<file path="config.mk">
export PLATFORM = asap7
export DESIGN_NAME = alu_issue
export DESIGN_NICKNAME = d
export VERILOG_FILES = /design/src/rtl/alu_pkg.sv /design/src/rtl/alu_regfile.sv /design/src/rtl/alu_issue.sv
export SDC_FILE = /design/constraint.sdc
export NUM_CORES = 2
export LEC_CHECK = 0
export BUFFER_PORTS_ARGS = -buffer_cell BUFx3_ASAP7_75t_R
export CAP_MARGIN = 20
export CORE_ASPECT_RATIO = 1.1
export CORE_MARGIN = 1
export CORE_UTILIZATION = 63
export CORNER = TC
export CTS_BUF_LIST = BUFx8_ASAP7_75t_R BUFx16f_ASAP7_75t_R
export DETAILED_ROUTE_END_ITERATION = 6
export PLACE_DENSITY_LB_ADDON = 0.3
export SYNTH_ARGS = -nofsm -noshare
export SYNTH_HDL_FRONTEND = slang
export SYNTH_SLANG_ARGS = --single-unit
</file>
<file path="constraint.sdc">
# times in ps, capacitances in fF
create_clock -name clk -period 420 [get_ports clk]
set_input_delay 42 -clock clk [delete_from_list [all_inputs] [get_ports clk]]
set_output_delay 42 -clock clk [all_outputs]
set_load 3 [all_outputs]
</file>
<file path="src/rtl/alu_pkg.sv">
// Shared types and constants for the R-type issue stage: instruction field
// layout, issue-register contents and the set of legal ALU funct codes.
package alu_pkg;

  localparam logic [5:0] OP_SPECIAL = 6'b000000;

  localparam logic [5:0] F_ADD = 6'b100000;
  localparam logic [5:0] F_SUB = 6'b100010;
  localparam logic [5:0] F_AND = 6'b100100;
  localparam logic [5:0] F_OR  = 6'b100101;
  localparam logic [5:0] F_XOR = 6'b100110;
  localparam logic [5:0] F_NOR = 6'b100111;
  localparam logic [5:0] F_SLL = 6'b000000;
  localparam logic [5:0] F_SRL = 6'b000010;
  localparam logic [5:0] F_SRA = 6'b000011;

  typedef struct packed {
    logic [5:0] op;
    logic [4:0] rs;
    logic [4:0] rt;
    logic [4:0] rd;
    logic [4:0] shamt;
    logic [5:0] funct;
  } r_inst_t;

  typedef struct packed {
    logic [31:0] rs_val;
    logic [31:0] rt_val;
    logic [5:0]  funct;
    logic [4:0]  shamt;
    logic [4:0]  rd;
  } issue_t;

  // Only SPECIAL-opcode words with an ALU funct the datapath implements.
  function automatic logic is_legal(input r_inst_t i);
    if (i.op != OP_SPECIAL) return 1'b0;
    case (i.funct)
      F_ADD, F_SUB, F_AND, F_OR, F_XOR, F_NOR, F_SLL, F_SRL, F_SRA: return 1'b1;
      default: return 1'b0;
    endcase
  endfunction

endpackage

</file>
<file path="src/rtl/alu_regfile.sv">
// Architectural register file: two combinational read ports, one write port,
// register 0 hardwired to zero, whole array cleared on reset.
module alu_regfile #(
  parameter int NREG = 32
) (
  input  logic        clk,
  input  logic        rstn,
  input  logic [4:0]  ra,
  input  logic [4:0]  rb,
  output logic [31:0] rda,
  output logic [31:0] rdb,
  input  logic        we,
  input  logic [4:0]  wa,
  input  logic [31:0] wd
);

  logic [NREG-1:0][31:0] mem;

  // Entry 0 is never written, so it holds its reset value of zero.
  always_ff @(posedge clk or negedge rstn) begin
    if (!rstn) mem <= '0;
    else if (we && wa != '0) mem[wa] <= wd;
  end

  assign rda = (ra == '0) ? '0 : mem[ra];
  assign rdb = (rb == '0) ? '0 : mem[rb];

endmodule

</file>
<file path="src/rtl/alu_issue.sv">
// R-type issue stage: decode, scoreboard interlock, operand read and the
// registered issue slot feeding the ALU. Define ALU_ISSUE_BYPASS_EN to let a
// source being written back this cycle issue with the writeback data.
module alu_issue
  import alu_pkg::*;
#(
  parameter int NREG = 32
) (
  input  logic        clk,
  input  logic        rstn,
  input  logic        inst_valid,
  output logic        inst_ready,
  input  logic [31:0] inst,
  output logic        iss_valid,
  input  logic        iss_ready,
  output logic [31:0] iss_rs_val,
  output logic [31:0] iss_rt_val,
  output logic [5:0]  iss_funct,
  output logic [4:0]  iss_shamt,
  output logic [4:0]  iss_rd,
  input  logic        wb_en,
  input  logic [4:0]  wb_addr,
  input  logic [31:0] wb_data,
  output logic        illegal
);

  r_inst_t        f;
  logic           legal, hazard, accept;
  logic           rs_busy, rt_busy;
  logic [31:0]    rf_a, rf_b, rs_v, rt_v;
  logic [NREG-1:0] sb, sb_nxt;
  issue_t         iss_q;
  logic           iss_v_q, illegal_q;

  assign f     = inst;
  assign legal = is_legal(f);

  alu_regfile #(.NREG(NREG)) u_rf (
    .clk  (clk),
    .rstn (rstn),
    .ra   (f.rs),
    .rb   (f.rt),
    .rda  (rf_a),
    .rdb  (rf_b),
    .we   (wb_en),
    .wa   (wb_addr),
    .wd   (wb_data)
  );

`ifdef ALU_ISSUE_BYPASS_EN
  logic byp_rs, byp_rt;
  assign byp_rs  = wb_en && (wb_addr != '0) && (wb_addr == f.rs);
  assign byp_rt  = wb_en && (wb_addr != '0) && (wb_addr == f.rt);
  assign rs_v    = byp_rs ? wb_data : rf_a;
  assign rt_v    = byp_rt ? wb_data : rf_b;
  assign rs_busy = sb[f.rs] && !byp_rs;
  assign rt_busy = sb[f.rt] && !byp_rt;
`else
  assign rs_v    = rf_a;
  assign rt_v    = rf_b;
  assign rs_busy = sb[f.rs];
  assign rt_busy = sb[f.rt];
`endif

  // Illegal words are dropped, so they must never wait on the scoreboard.
  assign hazard     = legal && (rs_busy || rt_busy || sb[f.rd]);
  assign inst_ready = (!iss_v_q || iss_ready) && !hazard;
  assign accept     = inst_valid && inst_ready;

  // Writeback clears first so a same-cycle issue to that register re-sets it.
  always_comb begin
    sb_nxt = sb;
    if (wb_en && wb_addr != '0) sb_nxt[wb_addr] = 1'b0;
    if (accept && legal && f.rd != '0) sb_nxt[f.rd] = 1'b1;
    sb_nxt[0] = 1'b0;
  end

  always_ff @(posedge clk or negedge rstn) begin
    if (!rstn) begin
      iss_v_q   <= 1'b0;
      iss_q     <= '0;
      illegal_q <= 1'b0;
      sb        <= '0;
    end else begin
      illegal_q <= accept && !legal;
      sb        <= sb_nxt;
      if (accept && legal) begin
        iss_v_q <= 1'b1;
        iss_q   <= '{rs_val: rs_v, rt_val: rt_v, funct: f.funct,
                     shamt: f.shamt, rd: f.rd};
      end else if (iss_v_q && iss_ready) begin
        iss_v_q <= 1'b0;
      end
    end
  end

  assign iss_valid  = iss_v_q;
  assign iss_rs_val = iss_q.rs_val;
  assign iss_rt_val = iss_q.rt_val;
  assign iss_funct  = iss_q.funct;
  assign iss_shamt  = iss_q.shamt;
  assign iss_rd     = iss_q.rd;
  assign illegal    = illegal_q;

endmodule
</file>
After elaboration in Yosys (flattened, before gate mapping) --
Cells that the tools add are included.
Operators by class: order comparisons 6, eq/ne operators 8, mux-type cells 27, bitwise operators 3, reductions and logical operators 24
Operators by type and width (count):
- bitwise mux 1024 bit | 1
- binary-select mux 32 bit (select 5 bit) | 2
- 2-to-1 mux 32 bit | 7
- demux 32 bit (select 5 bit) | 1
- equality test 6 bit (second input constant) | 6
- AND 32 bit | 1
- inverter 32 bit | 1
- bitwise OR 32 bit | 1
- < comparator 5 x 6 -> 1 bit (second input constant) | 4
- binary-select mux 1 bit (select 5 bit) | 3
- equality test 6 x 2 -> 1 bit (second input constant) | 2
- 2-to-1 mux 1 bit | 11
- demux 1 bit (select 5 bit) | 2
- >= comparator 5 x 1 -> 1 bit (second input constant) | 2
- logical AND 1 bit | 10
- zero test 5 bit | 2
- nonzero test 5 bit | 2
- OR reduction 9 bit | 1
- zero test 6 bit | 1
- nonzero test 6 bit | 1
- zero test 1 bit | 3
- logical OR 1 bit | 3
- nonzero test 2 bit | 1
Storage, ports and cells: register bits 1137, word-level logic and storage cells 108

Logic depth before layout (Yosys ltp) --
word-level depth 11, gate-level depth with buffers 13, depth with buffers taken out 8

Modules after synthesis --
From an unflattened synthesis, not the netlist that was laid out.
Second synthesis, totals: cells, all modules 7869, area total of the unflattened synthesis 1008.936 um^2
By module, submodules not included:
- alu_regfile | times used 1, cells each 7163, area an instance 913.918 um^2
- alu_issue | times used 1, cells each 706, area an instance 95.018 um^2

Least setup slack after synthesis --
OpenSTA, ideal clock, no wires.
path type input to register, start point input port inst[16], end point register sb[25], setup time 28.6 ps, arrival time 364.9 ps, data required time 391.4 ps, path slack 26.6 ps, cell stages on the path 11, buffers on the path 4, cell sequence BUFx3 BUFx3 OA211x2 OA21x2 OA221x2 AO221x1 OR4x1 BUFx3 BUFx6f OR5x1 OAI21x1
Between the ends: longest elaborated chain between the ends 11
RTL lines:
- start: declaration | RTL line alu_issue.sv:13 | input logic [31:0] inst,
- binary-select mux 1 bit (select 5 bit) | RTL line alu_issue.sv:62 | assign rt_busy = sb[f.rt];
- 2-to-1 mux 1 bit (implied by the code) | RTL line alu_issue.sv:62
- logical OR 1 bit (2 in series) | RTL line alu_issue.sv:66 | assign hazard = legal && (rs_busy || rt_busy || sb[f.rd]);
- logical AND 1 bit | RTL line alu_issue.sv:66
- zero test 1 bit | RTL line alu_issue.sv:67 | assign inst_ready = (!iss_v_q || iss_ready) && !hazard;
- logical AND 1 bit | RTL line alu_issue.sv:67
- logical AND 1 bit | RTL line alu_issue.sv:68 | assign accept = inst_valid && inst_ready;
- logical AND 1 bit (2 in series) | RTL line alu_issue.sv:74 | if (accept && legal && f.rd != '0) sb_nxt[f.rd] = 1'b1;
- 2-to-1 mux 32 bit | RTL line alu_issue.sv:74
- net sb_nxt[25] | RTL line alu_issue.sv:31 | logic [NREG-1:0] sb, sb_nxt;
- end signal: assignment | RTL line alu_issue.sv:86 | sb <= sb_nxt;
- end: declaration | RTL line alu_issue.sv:31
The timed path passes the listed nets, and every way through them passes these cells. The select of a mux whose other input is x is not followed. A chain may end at the register's enable or synchronous reset.

Worst setup path after layout --
start point register sb[15], end point output port inst_ready
Between the ends: longest elaborated chain between the ends 7, elaborated cells between the ends (all ways) 11, those cells by class mux (6); reduce/logical (5)
RTL lines:
- binary-select mux 1 bit (select 5 bit) (on tied branches) | RTL line alu_issue.sv:61, alu_issue.sv:62
- 2-to-1 mux 1 bit (on tied branches) | RTL line alu_issue.sv:61, alu_issue.sv:62
- logical OR 1 bit | RTL line alu_issue.sv:66
- logical OR 1 bit * | RTL line alu_issue.sv:66
- logical AND 1 bit * | RTL line alu_issue.sv:66
- zero test 1 bit * | RTL line alu_issue.sv:67
- logical AND 1 bit * | RTL line alu_issue.sv:67
- end: declaration | RTL line alu_issue.sv:12 | output logic inst_ready,
Mark *: on every way between the ends. The rest lies on a longest branch, timed or not. The select of a mux whose other input is x is not followed.

==> flow_metrics.py <==
metrics = {
    "die": {
        "die_w_um": 40.1,
        "die_outline_area_sq_mm": 0.00176,
        "floorplan.die.height_um": 43.9,
        "coreArea_sq_mm": 0.00158,
        "initial_utilization": 0.635,
        "placement_rows": 154,
        "ios": 157,
    },
    "sta": {
        "worst_slew_margin_rel": 0.106,
        "unrepaired_setup_endpoints_after_global_routing": "yes",
        "final.hold.worst_slack_ps": 14.7,
        "final_critical_path_setup_slack_ps": -60.9,
        "period_share": 1.15,
        "final-hold-violation-count": 0,
        "timing.fmax_mhz": 2080,
        "number_of_pins_exceeding_their_max_slew_limit_in_the_final_report": 0,
        "tightestPinTransition_ps": 286,
        "finalClockSkew_ps": 14.7,
        "finalSetupViolCount": 1,
        "period_minus_slack_ps": 481,
    },
    "yosys": {
        "synth.yosys.seq_area_share": 0.417,
        "number_of_standard_cells_after_synthesis": 7829,
        "netlist.area_leader.share": 0.417,
        "syn_area_per_cell_sq_um": 0.128,
        "synth.top_cells.by_area": "DFFASRHQNx1 42%, AO21x1 14%, NOR2x1 11%, OA211x2 9.5%, NAND2x1 7.3%",
        "syn-cell-area_sq_mm": 0.00100,
        "synth_most_common_cell": "AO21x1",
        "synth-main-ff-cell": "DFFASRHQNx1",
        "flip_flop_and_latch_count_after_synthesis": 1105,
        "asyncSetResetFlopFracSynth": 1.00,
        "yosys.cell_types.count": 29,
        "yosysWarningCount": 1,
        "yosys-top-cells-count": "1,634 x AO21x1, 1,212 x NOR2x1, 1,105 x DFFASRHQNx1",
        "synth_area_leader": "DFFASRHQNx1",
    },
    "power_and_ir_drop": {
        "fin_total_pwr_mw": 9.78,
        "power.ir.vdd_worst_v": 0.00787,
        "cellPowerDensity_mw_per_mm2": 9010,
        "total_leakage_power_nw": 718,
    },
    "cts": {
        "clock_latency_ps": 117,
        "clock_sink_count": 1105,
        "path_clk_slew_ps": 18,
        "numCtsBuffers": 59,
        "ctsRootBufferMaster": "BUFx8",
        "cts.htree.levels": 2,
        "cts_tree": "built",
        "cts_max_path_buffers": 3,
    },
    "global_route": {
        "grt_start_max_net_pins": 107,
        "grt_pass1_vias": 67900,
        "grt_first_pass_wirelength_mm": 40.6,
        "globalRoute.totalOverflow": 0,
        "gr-usage-all-layers": 0.185,
    },
    "drt": {
        "antenna_violating_nets_post_route": 0,
        "vias_per_cell": 8.51,
        "drtIter0Drc": 2788,
        "remaining_design_rule_violation_count": 0,
        "postRouteWirelength_mm": 27.9,
        "routed_len_inst_um": 3.03,
        "drt_pass1_iterations": 5,
        "num_vias": 78300,
    },
    "cells_and_area": {
        "final_net_count": 8848,
        "antenna-diode-count": 0,
        "syn_to_final_growth_pct": 8.20,
        "final_area_sq_mm": 0.00109,
        "fill_cell_total_of_the_finished_layout": 8076,
        "layout_cell_share_with_drive_strength_beyond_1": 0.203,
    },
    "outcome": {
        "violations": "setup timing",
        "status": "finished with violations",
    },
    "setup_path": {
        "worstSetupStartpoint": "sb[15]",
        "rr_startpoint": "sb[15]",
        "crit_required_ps": 378,
        "timing_worst_setup_path_type": "reg -> out",
        "critPathMaxFanout": 3,
        "arrival_time_of_data_at_the_critical_path_endpoint_ps": 439,
        "end_kind": "primary output",
        "setup.reg_to_reg.worst_slack_ps": 4,
        "startpoint_type": "flop",
    },
    "placement": {
        "gp_congestion": 0.619,
        "post_dp_cell_area_sq_mm": 0.00105,
        "dpl_hpwl_mm": 16.7,
        "portBuffers": 156,
    },
    "min_path": {
        "hold_class": "in -> reg",
        "hp-start": "wb_data[12]",
    },
    "run": {
        "cap_violations": 0,
    },
}
==> where the power goes <==
group	switching [mW]	internal [mW]
Combinational	1.39	1.71
Sequential	0.731	3.77
Clock	1.10	1.08
==> registers in the layout (all words and copies together), names as in the netlist <==
signal / flops
iss_rt_val: 32
iss_shamt: 5
iss_rs_val: 32
iss_valid: 1
sb: 31
iss_rd: 5
illegal: 1
iss_funct: 6
u_rf.mem: 992
==> critical path, stage by stage (launching register included) <==
cell	delay, ps
DFFASRHQNx1	70
BUFx6f	25
NAND2x1	8
OA211x2	36
OA21x2	25
OA221x2	30
AO221x1	34
OR3x1	41
INVx1	14
OA21x2	24
BUFx6f	18
==> metal layers <==
layer	wire (um)	GRT usage	vias to the layer above
M7	18	0.000885	-
M6	19	0.000105	9
M5	768	0.0325	24
M4	5770	0.0637	647
M3	13900	0.393	8313
M2	7350	0.417	42200
M1	-	-	27100
==> layout make-up <==
class	count	area (sq um)	share of cell area
Multi-Input combinational cell	5299	499	0.459
Clock inverter	31	1.71	0.00157
Inverter	647	28.5	0.0263
Tie cell	1105	48.3	0.0445
Timing Repair Buffer	557	57.2	0.0527
Clock buffer	74	21.1	0.0194
Tap cell	386	11.3	0.0104
Sequential cell	1105	419	0.386
==> cells in the final DEF, fill, tap and decap left out, types with 3 or more instances in the layout <==
master,synthesis,final
AO21x1,1634,1634
NOR2x1,1212,1212
DFFASRHQNx1,1105,1105
TIEHIx1,1,1105
NAND2x1,834,834
OA211x2,818,818
INVx1,646,653
BUFx3,9,291
OR3x1,252,252
OA21x2,199,199
BUFx2,756,138
AND2x2,101,101
BUFx6f,8,87
AO221x1,74,74
AND3x1,63,63
BUFx16f,0,56
BUFx10,0,29
OAI22x1,25,25
AOI21x1,20,20
BUFx8,0,19
OAI21x1,16,16
INVx2,1,15
OR5x1,12,12
OR4x1,10,10
AO32x1,8,8
OR2x2,7,7
INVx4,0,6
AO33x2,6,6
AND4x1,5,5
INVx3,0,4
BUFx12,0,3
BUFx24,0,3
==> per-stage QoR <==
step / setup slack (ps) / utilization / std cells / TNS [ps]
finish: -60.9 / 0.687 / 9204 / -60.9
global route: -77.8 / 0.687 / 9204 / -79.3
CTS: -71.1 / 0.686 / 9202 / -71.1
detailed placement: -2.39 / 0.665 / 8955 / -24.2
global placement: -0.344 / 0.665 / 8955 / -1.13
floorplan: 26.6 / - / 8933 / 0
==> final timing paths <==
path,to,depth (start not counted)
setup / recovery,inst_ready,10
hold / removal,u_rf.mem[44],7
setup reg to reg,iss_rt_val[26],11
hold reg to reg,sb[4],1
max in group asynchronous,u_rf.mem[999],7
min in group asynchronous,u_rf.mem[160],5
==> cells by family (layout without fill, tap and decap cells) <==
group                  count (synthesis)  count (layout)  synth area share
other                                  1            1105         0.0000436
DFF                                 1105            1105             0.417
buffers and inverters               1424            1309            0.0856
AOI/OAI and AO/OA                   2803            2803             0.279
and+or+nand+nor                     2496            2496             0.218
==> timing repair <==
item / CTS / global route
hold buffers: 138 / 0
endpoints found under the setup margin: 1 / 22
hold endpoints to repair: 1242 / 0
pin swaps: 3 / 3
setup buffers: 5 / 2
resized for setup: 1 / 4
No activity file was read; power rests on OpenSTA's default activity.
